File: src/rtl/lut_neuron_bank.sv
// ---------------------------------------------------------------------------
// lut_neuron_bank
//
// Bank of NUM_NEURONS runtime-programmable LUT neurons. Each neuron maps its
// IN_BITS input slice to an OUT_BITS result through its own truth table of
// 2**IN_BITS entries. Tables live in registers and are rewritten through the
// cfg_* port, so a layer can be retrained without resynthesis. Results leave
// through a single registered valid/ready stage.
//
// Ports
//   clk         in   clock, all logic on the rising edge
//   rst_n       in   synchronous reset, active-low
//   s_valid     in   input vector valid
//   s_ready     out  bank can accept an input vector
//   s_data      in   neuron n input  = s_data[n*IN_BITS +: IN_BITS]
//   m_valid     out  output vector valid
//   m_ready     in   downstream accepts the output
//   m_data      out  neuron n output = m_data[n*OUT_BITS +: OUT_BITS]
//   cfg_we      in   table write strobe, one entry per cycle
//   cfg_neuron  in   target neuron index
//   cfg_addr    in   target table entry
//   cfg_data    in   entry value
//   cfg_err     out  sticky: a write addressed a neuron that does not exist
//   out_count   out  number of output handshakes, wraps at 16 bits
// ---------------------------------------------------------------------------
module lut_neuron_bank #(
    parameter int IN_BITS     = 5,
    parameter int OUT_BITS    = 1,
    parameter int NUM_NEURONS = 4,
    parameter int NIDX_W      = 2
) (
    input  logic                            clk,
    input  logic                            rst_n,
    input  logic                            s_valid,
    output logic                            s_ready,
    input  logic [NUM_NEURONS*IN_BITS-1:0]  s_data,
    output logic                            m_valid,
    input  logic                            m_ready,
    output logic [NUM_NEURONS*OUT_BITS-1:0] m_data,
    input  logic                            cfg_we,
    input  logic [NIDX_W-1:0]               cfg_neuron,
    input  logic [IN_BITS-1:0]              cfg_addr,
    input  logic [OUT_BITS-1:0]             cfg_data,
    output logic                            cfg_err,
    output logic [15:0]                     out_count
);

    localparam int DEPTH = 2 ** IN_BITS;

    logic [OUT_BITS-1:0]             tbl [NUM_NEURONS][DEPTH];
    logic [NUM_NEURONS*OUT_BITS-1:0] lookup;
    logic [NUM_NEURONS-1:0]          cfg_hit;
    logic                            accept;

    // The output register is the only buffer, so a new vector may enter
    // whenever it is empty or is being drained on this same edge.
    assign s_ready = !m_valid || m_ready;
    assign accept  = s_valid && s_ready;

    // NOTE: every variable driven in always_comb gets a default first, so no
    // path can leave it unassigned and infer a latch.
    always_comb begin
        lookup = '0;
        for (int n = 0; n < NUM_NEURONS; n++) begin
            lookup[n*OUT_BITS +: OUT_BITS] = tbl[n][s_data[n*IN_BITS +: IN_BITS]];
        end
    end

    // One-hot decode of the write target. Comparing against each neuron
    // index, rather than indexing the table with cfg_neuron directly, keeps
    // an out-of-range index from aliasing onto a real neuron.
    always_comb begin
        cfg_hit = '0;
        for (int n = 0; n < NUM_NEURONS; n++) begin
            cfg_hit[n] = cfg_we && (cfg_neuron == NIDX_W'(n));
        end
    end

    // Truth tables. The lookup above reads the current register contents,
    // so a write and an accept on the same edge see the old entry.
    // NOTE: the tables are deliberately cleared on reset so a freshly reset
    // bank produces all-zero results; this forbids mapping them onto RAM,
    // which is acceptable at this table size.
    always_ff @(posedge clk) begin
        if (!rst_n) begin
            for (int n = 0; n < NUM_NEURONS; n++) begin
                for (int a = 0; a < DEPTH; a++) begin
                    tbl[n][a] <= '0;
                end
            end
        end else begin
            for (int n = 0; n < NUM_NEURONS; n++) begin
                if (cfg_hit[n]) begin
                    tbl[n][cfg_addr] <= cfg_data;
                end
            end
        end
    end

    // Registered output stage. A held vector keeps m_data untouched; after
    // a drain with no new accept only m_valid falls.
    // NOTE: sequential state uses non-blocking assignments so every register
    // samples pre-edge values regardless of statement order.
    always_ff @(posedge clk) begin
        if (!rst_n) begin
            m_valid <= 1'b0;
            m_data  <= '0;
        end else if (accept) begin
            m_valid <= 1'b1;
            m_data  <= lookup;
        end else if (m_ready) begin
            m_valid <= 1'b0;
        end
    end

    // Sticky error for writes to a neuron that does not exist, and the
    // free-running handshake counter (wraps naturally at 16 bits).
    always_ff @(posedge clk) begin
        if (!rst_n) begin
            cfg_err   <= 1'b0;
            out_count <= '0;
        end else begin
            if (cfg_we && !(|cfg_hit)) begin
                cfg_err <= 1'b1;
            end
            if (m_valid && m_ready) begin
                out_count <= out_count + 16'd1;
            end
        end
    end

endmodule

File: config.mk
export PLATFORM = asap7
export DESIGN_NAME = lut_neuron_bank
export DESIGN_NICKNAME = d
export VERILOG_FILES = /design/src/rtl/lut_neuron_bank.sv
export SDC_FILE = /design/constraint.sdc
export NUM_CORES = 1
export LEC_CHECK = 0
export BUFFER_PORTS_ARGS = -buffer_cell BUFx2_ASAP7_75t_R
export CORE_ASPECT_RATIO = 0.5
export CORE_MARGIN = 1
export CORE_UTILIZATION = 40
export CORNER = WC
export CTS_BUF_LIST = BUFx16f_ASAP7_75t_R
export DETAILED_ROUTE_END_ITERATION = 12
export GPL_TIMING_DRIVEN = 0
export SYNTH_ARGS = -nofsm -noshare
export SYNTH_HDL_FRONTEND = slang
export SYNTH_SLANG_ARGS = --single-unit
export TNS_END_PERCENT = 5
File: constraint.sdc
# times in ps, capacitances in fF
create_clock -name clk -period 430 [get_ports clk]
set_input_delay 64.5 -clock clk [delete_from_list [all_inputs] [get_ports clk]]
set_output_delay 64.5 -clock clk [all_outputs]
set_load 5 [all_outputs]
-- After elaboration in Yosys (flattened, before gate mapping)
Memory sizes are Yosys's and may differ from the RTL's.
Cells that the tools add are included.
- flip-flop bits (word level): 22
- bits in latches: 0
- memory bits (writable): 128
- bits in read-only memories: 0
- input bits: 33
- output and inout port bits: 23
- word-level logic and storage cells: 319
- memories: 1
- memories (memory ; depth ; bits a word ; read ports ; clocked after Yosys merged registers in ; write ports ; line ; RTL):
    tbl ; 4 ; 32 ; 4 ; 0 ; 4 ; 50 ; logic [OUT_BITS-1:0] tbl [NUM_NEURONS][DEPTH];
- $add $sub $neg: 1
- multipliers: 0
- divide/modulo/power cells: 0
- magnitude comparators: 6
- eq/ne operators: 3
- shifts and indexed selects: 0
- multiplexer cells: 157
- bitwise logic cells: 133
- reductions and logical operators: 14
- operators with widths (operator ; count):
    2-to-1 mux 1 bit ; 148
    2-to-1 mux 32 bit ; 4
    bitwise OR 1 bit ; 128
    >= comparator 6 bit, second input constant ; 5
    inverter 5 -> 6 bit ; 5
    binary-select mux 1 bit (select 5 bit) ; 4
    adder 16 x 1 -> 16 bit, second input constant ; 1
    logical AND 1 bit ; 8
    less-than comparator 6 x 1 -> 1 bit, second input constant ; 1
    demux 1 bit (select 5 bit) ; 1
    == test 2 bit, second input constant ; 2
    OR reduction 4 bit ; 1
    == test 2 x 1 -> 1 bit, second input constant ; 1
    zero test 1 bit ; 2
    zero test 2 bit ; 1
    nonzero test 2 bit ; 1
    logical OR 1 bit ; 1

-- Logic depth before layout (Yosys ltp)
Gate-level depths: netlist of run 1.
- depth after elaboration: 7
- depth in mapped cells: 9
- gate-level depth less buffers: 6

-- Worst setup path after synthesis of run 1
Ideal clock, no wire load.
- path kind: reg-to-reg
- start: register out_count[1]
- end: register out_count[15]
- setup time: 27.6 ps
- data arrival time: 449.4 ps
- required time: 402.4 ps
- path slack: -47.0 ps
- cell stages (with the launch flop): 7
- path buffers: 0
- clock period less this slack: 477.0 ps
- cells stage by stage: DFFHQNx1 > OR3x1 > OR4x1 > OR5x1 > OR4x1 > XNOR2x1 > AND2x4
- longest elaborated chain between the ends: 1
- ends and longest elaborated chain (element ; line ; RTL):
    start: declaration ; 45 ; output logic [15:0] out_count
    start signal: assignment ; 127 ; out_count <= out_count + 16'd1;
    adder 16 x 1 -> 16 bit ; 127 ;
No other way between the ends.
A chain may end at the register's enable or synchronous reset.

-- Worst setup path after layout of run 1
- start: register out_count[3]
- end: register out_count[15]
The elaborated chain is that of the path after synthesis.

==> impl_metrics.json, run 1 <==
{
  "place_area_um2": 131,
  "pwr-share-seq": 0.425,
  "clockPowerShare": 0.485,
  "die_x_um": 27.0,
  "p_sw_w": 0.000190,
  "fin_nets": 1200,
  "syn_inst": 1094,
  "end_kind": "register",
  "reg2reg_slack_ps": -14,
  "finalClockSkew_ps": 7.03,
  "synth_seq_area_share": 0.347,
  "synth_cell_type_count": 25,
  "cp_max_fo": 4,
  "r2r_end": "out_count[15]$_SDFFE_PN0P_",
  "grt_max_degree": 17,
  "vias": 9832,
  "status": "complete, but fails checks",
  "grt_use_m4": 0.0351,
  "r2r-start": "out_count[3]$_SDFFE_PN0P_",
  "drc": 0,
  "rows": 46,
  "final_cell_mix": "BUFx2 (166), DFFHQNx1 (149), INVx1 (135)",
  "intPower_w": 0.000582,
  "syn_to_final_growth_pct": 10.6,
  "worst_slew_pin_slew_ps": 151,
  "async_flop_share": 0,
  "drive_gt1_frac": 0.360,
  "hp-class": "input pin to register",
  "path_class": "register to register",
  "cts_tree": "built",
  "finalCritPeriodShare": 1.03,
  "finalPower_w": 0.000774,
  "coreArea_um2": 310,
  "m3_usage": 0.185,
  "syn_area_per_cell_um2": 0.114,
  "cts.clk_slew.worst_paths_ps": 17,
  "synth_xor_area_frac": 0.00524,
  "numPortBuffers": 48,
  "synthFlopType": "DFFHQNx1",
  "required_ps": 505,
  "rsz0062_at_grt": "true",
  "clock_sinks": 149,
  "multi_input_area_um2": 67.4,
  "min_from": "s_valid",
  "routedWlPerCell_um": 2.54,
  "grt_pass1_wl_mm": 4.83,
  "htreeDepth": 4,
  "worstSkewPairLatency_ps": 85,
  "final_common_cell": "BUFx2",
  "ff_latch_area_um2": 43.4,
  "syn_area_um2": 125,
  "synth_warnings": 1,
  "drt_wl_total_mm": 3.23,
  "worstSetupStartpointType": "register",
  "first_pass_iters": 4,
  "crit_start": "out_count[3]$_SDFFE_PN0P_",
  "synth_comb_area_leader": "simple AND/OR/NAND/NOR gates",
  "die_h_um": 14.5,
  "max_freq_mhz": 2250,
  "synth_compound_area_frac": 0.233,
  "diodes": 0,
  "avgViaCountPerCell": 7.74,
  "grt-busiest-layer": "M2",
  "cts_root_buf": "BUFx16f",
  "synthSimpleGateAreaFrac": 0.300,
  "grt_use_m2": 0.245,
  "clk_path_buf_depth": 2,
  "design_area_um2": 138,
  "grt_pass1_vias": 8786,
  "p_comb_frac": 0.090,
  "arrival_ps": 519,
  "fin_ws_ps": -14.1,
  "fin_util": 0.447,
  "relSlewSlack": 0.528,
  "worst_ir_drop_vdd_v": 0.00308,
  "die-area_um2": 392,
  "placed_cells": 1234,
  "ant_nets": 0,
  "io_pins": 56,
  "numCtsBuffers": 17,
  "slew_viol_final": 0,
  "fillers": 1584,
  "swShare": 0.246,
  "setup_violations": 1,
  "finalHoldViolCount": 0,
  "p_leak_nw": 1940,
  "fin_cells": 1271,
  "crit_path_end": "out_count[15]$_SDFFE_PN0P_",
  "violations": "negative setup slack",
  "rr_worst_depth": 6,
  "period_minus_slack_ps": 444,
  "ys_seq_elements": 149,
  "dp_hpwl_mm": 2.47,
  "p_per_area_nw_per_um2": 5590,
  "gp_congestion": 0.581,
  "synth_nets": 1127,
  "overflow": 0,
  "drt_iter0_markers": 237,
  "initial_core_util": 0.404,
  "post-place-ws_ps": -67.6,
  "synth_fa_ha_area_frac": 0,
  "grt_usage": 0.0995,
  "maxCapViolCount": 0
}
-- state kept, by name, summed over array words and instances, names as in the netlist --
signal,cells
m_data,4
m_valid,1
out_count,16
tbl,128
-- worst max-delay path, stage by stage (launching register included) --
cell and delay, ps:
DFFHQNx1 83, OR3x1 49, OR4x2 80, OR5x1 83, OR4x1 68, XNOR2x1 39, AND2x4 31
-- worst min path at each step --
stage	end	slack (ps)	cells past startpoint
after floorplan	m_valid$_SDFFE_PN0P_	82	1
after global placement	tbl[2][5]$_SDFFE_PN0P_	97	2
after detailed placement	tbl[2][12]$_SDFFE_PN0P_	97	2
after CTS	m_valid$_SDFFE_PN0P_	26	2
after global routing	m_valid$_SDFFE_PN0P_	28	2
final	m_valid$_SDFFE_PN0P_	30	2
-- timing repair --
item	CTS	global route
resized for setup	1	0
hold buffers	0	0
setup buffers	6	0
setup endpoints to repair	4	3
pin swaps	2	0
-- power by group through the flow --
stage	combinational, W	clock, W	sequential [W]
2_1_floorplan	0.0000505	0	0.000338
3_3_place_gp	0.0000685	0	0.000338
3_5_place_dp	0.0000688	0	0.000338
4_1_cts	0.0000692	0.000377	0.000329
5_1_grt	0.0000726	0.000388	0.000329
6_report	0.0000695	0.000375	0.000329
-- area by class of cell --
type	count	share of cell area
Sequential cell	149	0.314
Inverter	135	0.0426
Timing Repair Buffer	54	0.0284
Tap cell	92	0.0194
Clock buffer	18	0.0417
Tie cell	1	0.000316
Clock inverter	13	0.00600
Buffer	115	0.0609
Multi-Input combinational cell	694	0.487
-- through the flow --
step	TNS (ps)	hold WS (ps)
2_1_floorplan	-54.4	81.7
3_3_place_gp	-746	96.7
3_5_place_dp	-725	97.1
4_1_cts	-14.5	25.9
5_1_grt	-45.8	28.3
6_report	-14.1	30.0
-- cell families (layout without fill, tap and decap cells) --
logic type,Yosys count,after routing
and+or+nand+nor,422,422
AOI/OAI and AO/OA,268,268
buffers and inverters,250,335
DFF,149,149
xor gates and xnor gates,4,4
other,1,1
-- Yosys cell counts (6+ instances only) --
library cell	n	area (um2)
AND2x2	30	2.62
AND3x1	97	8.49
AND4x1	6	0.612
AO21x1	80	7.00
AO222x2	6	1.05
BUFx2	112	8.16
DFFHQNx1	149	43.4
INVx1	135	5.90
NAND2x1	111	9.71
NOR2x1	60	5.25
OA211x2	125	14.6
OA21x2	14	1.43
OAI21x1	37	4.32
OR2x2	43	3.76
OR3x1	48	4.20
OR4x1	15	1.53
OR5x1	11	1.28
-- metal layers --
layer / vias to the layer above / part of all wire / wire [um]
M2: 5343 / 0.42 / 1360
M1: 3823 / - / -
M7: - / 0 / 0
M4: 67 / 0.11 / 361
M5: 0 / 0.019 / 60
M6: 0 / 0 / 0
M3: 599 / 0.45 / 1440
No activity file was read; power rests on OpenSTA's default activity.
==> run 2: changes to the inputs <==
--- a/config.mk
+++ b/config.mk
@@ -5,6 +5,7 @@
 export SDC_FILE = /design/constraint.sdc
 export NUM_CORES = 1
 export LEC_CHECK = 0
+export ABC_AREA = 1
 export BUFFER_PORTS_ARGS = -buffer_cell BUFx2_ASAP7_75t_R
 export CORE_ASPECT_RATIO = 0.5
 export CORE_MARGIN = 1
==> run 2 against run 1 <==
Net effect: the run now ends clean; clock skew is 0.29 ps lower; first-iteration DRC count is 24% lower; global-route usage is 0.24 points lower; count of clock-buffer cells in the layout is 3 higher; non-clock buffer count is 44 lower; critical path depth is 2 higher; largest power group unchanged.
==> impl_metrics.json, run 2 <==
{
  "fin_ws_ps": 36.3,
  "grt_use_m2": 0.214,
  "grt_use_m4": 0.0290,
  "min_to": "m_valid$_SDFFE_PN0P_",
  "die_x_um": 27.6,
  "min_from": "s_valid",
  "drt_iter0_markers": 181,
  "rows": 47,
  "p_comb_frac": 0.094,
  "drt_wl_total_mm": 3.19,
  "p_sw_w": 0.000205,
  "reg_top3": "tbl: 128 flops, out_count: 16 flops, m_data: 4 flops",
  "vias": 9755,
  "max_freq_mhz": 2540,
  "required_ps": 491,
  "status": "finished clean",
  "yosysMostFrequentCell": "DFFHQNx1",
  "final_common_cell": "DFFHQNx1",
  "cp_max_fo": 6,
  "htreeDepth": 4,
  "overflow": 0,
  "pwr-share-seq": 0.400,
  "synth_warnings": 1,
  "first_pass_iters": 4,
  "ant_nets": 0,
  "end_kind": "register",
  "synth.top_cell.area_share": 0.331,
  "cts.clk_slew.worst_paths_ps": 18,
  "worstSkewPairLatency_ps": 84,
  "avgViaCountPerCell": 7.48,
  "cts_tree": "built",
  "yosysTopAreaCell": "DFFHQNx1",
  "async_flop_share": 0,
  "clockPowerShare": 0.507,
  "synthFlopType": "DFFHQNx1",
  "synth_seq_area_share": 0.331,
  "grt_pass1_wl_mm": 4.83,
  "syn_inst": 1114,
  "rsz0062_at_grt": "false",
  "arrival_ps": 455,
  "setup_violations": 0,
  "dp_hpwl_mm": 2.41,
  "reg2reg_slack_ps": 36,
  "maxCapViolCount": 0,
  "path_cells": "INVx3 -> NAND2x2 -> NOR2x1 -> AND3x2 -> AND2x2 -> NAND2x1 -> NAND2x1 -> AND3x1",
  "gp_congestion": 0.581,
  "syn_area_per_cell_um2": 0.118,
  "fin_cells": 1304,
  "intPower_w": 0.000618,
  "diodes": 0,
  "swShare": 0.248,
  "p_per_area_nw_per_um2": 5670,
  "r2r-start": "m_valid$_SDFFE_PN0P_",
  "routedWlPerCell_um": 2.45,
  "syn_area_um2": 131,
  "top_register": "tbl",
  "finalCritPeriodShare": 0.916,
  "placed_cells": 1273,
  "r2r_end": "out_count[6]$_SDFFE_PN0P_",
  "worst_slew_pin_slew_ps": 150,
  "finalHoldViolCount": 0,
  "relSlewSlack": 0.531,
  "io_pins": 56,
  "die-area_um2": 409,
  "path_class": "register to register",
  "cts_root_buf": "BUFx16f",
  "hold_buffers": 0,
  "final_cell_mix": "DFFHQNx1 (149), OAI21x1 (141), INVx1 (139)",
  "drc": 0,
  "place_area_um2": 138,
  "design_area_um2": 145,
  "drive_gt1_frac": 0.218,
  "period_minus_slack_ps": 394,
  "coreArea_um2": 325,
  "die_h_um": 14.8,
  "clock_sinks": 149,
  "hp-class": "input pin to register",
  "worstSetupStartpointType": "register",
  "ys_top_cells_by_count": "DFFHQNx1 (149), OAI21x1 (141), INVx1 (137)",
  "fillers": 1651,
  "synth_area_leaders": "DFFHQNx1 (33%), OAI21x1 (13%), NOR2x1 (8.5%), AOI21x1 (6.0%), NAND2x1 (5.5%)",
  "syn_to_final_growth_pct": 10.6,
  "finalClockSkew_ps": 6.74,
  "worstHoldPathCells": 2,
  "cts_setup_buffers": 0,
  "grt-busiest-layer": "M2",
  "synth_nets": 1147,
  "slew_viol_final": 0,
  "numPortBuffers": 41,
  "synth_cell_type_count": 26,
  "cpMostUsedCell": "NAND2x1",
  "worst_ir_drop_vdd_v": 0.00279,
  "m3_usage": 0.199,
  "postCtsResizedCells": 0,
  "numCtsBuffers": 17,
  "ys_seq_elements": 149,
  "post-place-ws_ps": -15.0,
  "clk_path_buf_depth": 2,
  "grt_pass1_vias": 9156,
  "grt_max_degree": 17,
  "grt_usage": 0.0971,
  "rr_worst_depth": 8,
  "tns_ps": 0,
  "max_stage_delay_ps": 101,
  "initial_core_util": 0.404,
  "largest_register_ffs": 128,
  "fin_nets": 1207,
  "cp_slowest_cell": "DFFHQNx1",
  "p_leak_nw": 1880
}
run 2: cells by family after synthesis:
kind of cell / count (synthesis) / synth area share
buffers and inverters: 223 / 0.0974
other: 1 / 0.000333
and+or+nand+nor: 379 / 0.255
DFF: 149 / 0.331
AOI/OAI and AO/OA: 362 / 0.317
run 2: through the flow:
step	power [W]	utilization	hold slack (ps)
detailed placement	0.000415	0.424	86.6
CTS	0.000826	0.447	16.8
global placement	0.000414	0.424	86.1
floorplan	0.000398	-	81.8
finish	0.000824	0.447	21.4
global route	0.000841	0.447	17.1
run 2: power groups by stage:
stage | sequential (W) | clock, W | combinational, W
floorplan | 0.000338 | 0 | 0.0000603
global placement | 0.000338 | 0 | 0.0000762
detailed placement | 0.000338 | 0 | 0.0000769
CTS | 0.000329 | 0.000420 | 0.0000771
global route | 0.000329 | 0.000431 | 0.0000809
finish | 0.000329 | 0.000417 | 0.0000774
run 2: metal layers:
layer / routed length (um) / up-vias / part of all wire
M5: 117 / 2 / 0.037
M7: 0 / - / 0
M2: 1280 / 5399 / 0.40
M3: 1550 / 474 / 0.49
M6: 0 / 0 / 0
M1: - / 3789 / -
M4: 247 / 91 / 0.077
run 2: layout make-up:
type,count,area [um2],area share
inverter,139,6.12,0.0422
tap,118,3.44,0.0237
timing repair buffer,41,2.99,0.0206
tie,1,0.0437,0.000301
multi-input combinational,741,75.0,0.517
clock inverter,10,0.744,0.00512
sequential,149,43.4,0.299
clock buffer,21,6.74,0.0464
buffer,84,6.66,0.0459
run 2: worst max-delay path by stage:
stage                     cells past startpoint            startpoint                   endpoint  slack [ps]
final                                         8  m_valid$_SDFFE_PN0P_  out_count[6]$_SDFFE_PN0P_          36
after global routing                          8  m_valid$_SDFFE_PN0P_  out_count[6]$_SDFFE_PN0P_          25
after CTS                                     8  m_valid$_SDFFE_PN0P_  out_count[6]$_SDFFE_PN0P_          39
after detailed placement                      7           cfg_addr[1]    tbl[2][19]$_SDFFE_PN0P_         -15
after global placement                        7           cfg_addr[0]    tbl[2][19]$_SDFFE_PN0P_          -9
after floorplan                               8  m_valid$_SDFFE_PN0P_  out_count[6]$_SDFFE_PN0P_          36
run 2: worst max-delay path: cells and delay by family (launching register included):
kind	cells	cell delay [ps]
buffers and inverters	1	25
DFF	1	101
and+or+nand+nor	7	243
==> run 3: changes to the inputs <==
--- a/config.mk
+++ b/config.mk
@@ -9,11 +9,12 @@
 export BUFFER_PORTS_ARGS = -buffer_cell BUFx2_ASAP7_75t_R
 export CORE_ASPECT_RATIO = 0.5
 export CORE_MARGIN = 1
-export CORE_UTILIZATION = 40
+export CORE_UTILIZATION = 49
 export CORNER = WC
 export CTS_BUF_LIST = BUFx16f_ASAP7_75t_R
 export DETAILED_ROUTE_END_ITERATION = 12
 export GPL_TIMING_DRIVEN = 0
+export PLACE_DENSITY = 0.71
 export SYNTH_ARGS = -nofsm -noshare
 export SYNTH_HDL_FRONTEND = slang
 export SYNTH_SLANG_ARGS = --single-unit
==> run 3 against run 2 <==
Net effect: power rose by 2.8%; non-clock buffer count did not move; count of clock-buffer cells in the layout increased by 2; wire length decreased by 4.7%; worst setup slack gained 7.7 ps; critical path depth unchanged; critical path type unchanged.
==> impl_metrics.json, run 3 (synthesis gave the netlist of run 2 again) <==
{
  "gp_congestion": 0.599,
  "reg2reg_slack_ps": 44,
  "cts_root_buf": "BUFx16f",
  "finalHoldViolCount": 0,
  "drt_wl_total_mm": 3.04,
  "numPortBuffers": 41,
  "routedWlPerCell_um": 2.39,
  "dp_hpwl_mm": 2.27,
  "p_leak_nw": 1890,
  "final_cell_mix": "DFFHQNx1 (149), OAI21x1 (141), INVx1 (138)",
  "die-area_um2": 341,
  "drive_gt1_frac": 0.220,
  "r2r_end": "out_count[6]$_SDFFE_PN0P_",
  "p_per_area_nw_per_um2": 5850,
  "fin_ws_ps": 44.0,
  "max_freq_mhz": 2590,
  "status": "finished clean",
  "design_area_um2": 145,
  "initial_core_util": 0.501,
  "arrival_ps": 453,
  "cp_slowest_cell": "DFFHQNx1",
  "finalClockSkew_ps": 8.20,
  "grt_max_degree": 17,
  "drc": 0,
  "top_register": "tbl",
  "relSlewSlack": 0.511,
  "die_h_um": 13.6,
  "diodes": 0,
  "finalPower_w": 0.000847,
  "period_minus_slack_ps": 386,
  "cts_setup_buffers": 0,
  "fin_nets": 1207,
  "fillers": 1316,
  "hp-class": "input pin to register",
  "grt_pass1_vias": 9163,
  "worstSetupStartpointType": "register",
  "slew_viol_final": 0,
  "overflow": 0,
  "final_common_cell": "DFFHQNx1",
  "io_pins": 56,
  "rows": 42,
  "required_ps": 497,
  "postCtsResizedCells": 0,
  "finalCritPeriodShare": 0.898,
  "end_kind": "register",
  "path_class": "register to register",
  "cpMostUsedCell": "NAND2x1",
  "htreeDepth": 4,
  "ant_nets": 0,
  "syn_to_final_growth_pct": 10.2,
  "cp.depth": 8,
  "worst_slew_pin_slew_ps": 156,
  "drt_iter0_markers": 175,
  "numCtsBuffers": 17,
  "grt_pass1_wl_mm": 4.66,
  "worstSkewPairLatency_ps": 85,
  "cts.clk_slew.worst_paths_ps": 18,
  "post-place-ws_ps": -7.61,
  "hold_buffers": 0,
  "path_buf_inv": 1,
  "cts_tree": "built",
  "reg_top3": "tbl: 128 flops, out_count: 16 flops, m_data: 4 flops",
  "tns_ps": 0,
  "avgViaCountPerCell": 7.75,
  "coreArea_um2": 262,
  "vias": 9853,
  "crit_family": "simple AND/OR/NAND/NOR gates",
  "maxCapViolCount": 0,
  "min_from": "s_valid",
  "rr_worst_depth": 8,
  "max_stage_delay_ps": 101,
  "first_pass_iters": 4,
  "r2r-start": "m_valid$_SDFFE_PN0P_",
  "rsz0062_at_grt": "false",
  "clock_sinks": 149,
  "clk_path_buf_depth": 2,
  "cp_max_fo": 6,
  "worst_ir_drop_vdd_v": 0.00310,
  "grt_usage": 0.111,
  "setup_violations": 0,
  "die_x_um": 25.2,
  "min_to": "m_valid$_SDFFE_PN0P_",
  "place_area_um2": 137,
  "largest_register_ffs": 128,
  "worstHoldPathCells": 2,
  "path_cells": "INVx3 -> NAND2x2 -> NOR2x1 -> AND3x2 -> AND2x2 -> NAND2x1 -> NAND2x1 -> AND3x1"
}
==> run 3: area by class of cell <==
cell class / instances / area [um2] / area share
Buffer: 84 / 6.66 / 0.0460
Clock buffer: 23 / 7.38 / 0.0510
Clock inverter: 9 / 0.598 / 0.00413
Inverter: 139 / 6.12 / 0.0423
Multi-Input combinational cell: 741 / 75.0 / 0.518
Sequential cell: 149 / 43.4 / 0.300
Tap cell: 84 / 2.45 / 0.0169
Tie cell: 1 / 0.0437 / 0.000302
Timing Repair Buffer: 41 / 2.99 / 0.0207
==> run 3: metrics by stage <==
step / cells / utilization / hold WS, ps
final: 1271 / 0.552 / 19.1
after global routing: 1271 / 0.552 / 17.5
after CTS: 1271 / 0.552 / 14.8
after detailed placement: 1239 / 0.522 / 90.2
after global placement: 1239 / 0.522 / 86.5
after floorplan: 1114 / - / 81.8
==> run 3: worst register-to-register path: stages (launching register included) <==
cell and delay [ps]:
DFFHQNx1 101, INVx3 26, NAND2x2 24, NOR2x1 34, AND3x2 66, AND2x2 42, NAND2x1 18, NAND2x1 18
AND3x1 39
==> run 3: worst max path at each step <==
| stage | slack (ps) | start | to |
|---|---|---|---|
| after floorplan | 36 | m_valid$_SDFFE_PN0P_ | out_count[6]$_SDFFE_PN0P_ |
| after global placement | -4 | cfg_addr[1] | tbl[3][18]$_SDFFE_PN0P_ |
| after detailed placement | -8 | cfg_addr[1] | tbl[3][18]$_SDFFE_PN0P_ |
| after CTS | 45 | m_valid$_SDFFE_PN0P_ | out_count[6]$_SDFFE_PN0P_ |
| after global routing | 29 | m_valid$_SDFFE_PN0P_ | out_count[6]$_SDFFE_PN0P_ |
| final | 44 | m_valid$_SDFFE_PN0P_ | out_count[6]$_SDFFE_PN0P_ |
==> run 3: per-layer routing <==
layer	wire length (um)	global-route usage
M7	0	0
M6	0	0
M5	94	0.0306
M4	291	0.0324
M3	1490	0.230
M2	1170	0.246
==> run 3: report_power, final <==
| part | leakage (nW) | switching, W | total, W | internal [W] |
|---|---|---|---|---|
| Sequential | 375 | 0.00000104 | 0.000329 | 0.000328 |
| Clock | 171 | 0.000151 | 0.000441 | 0.000290 |
| Combinational | 1340 | 0.0000534 | 0.0000769 | 0.0000222 |
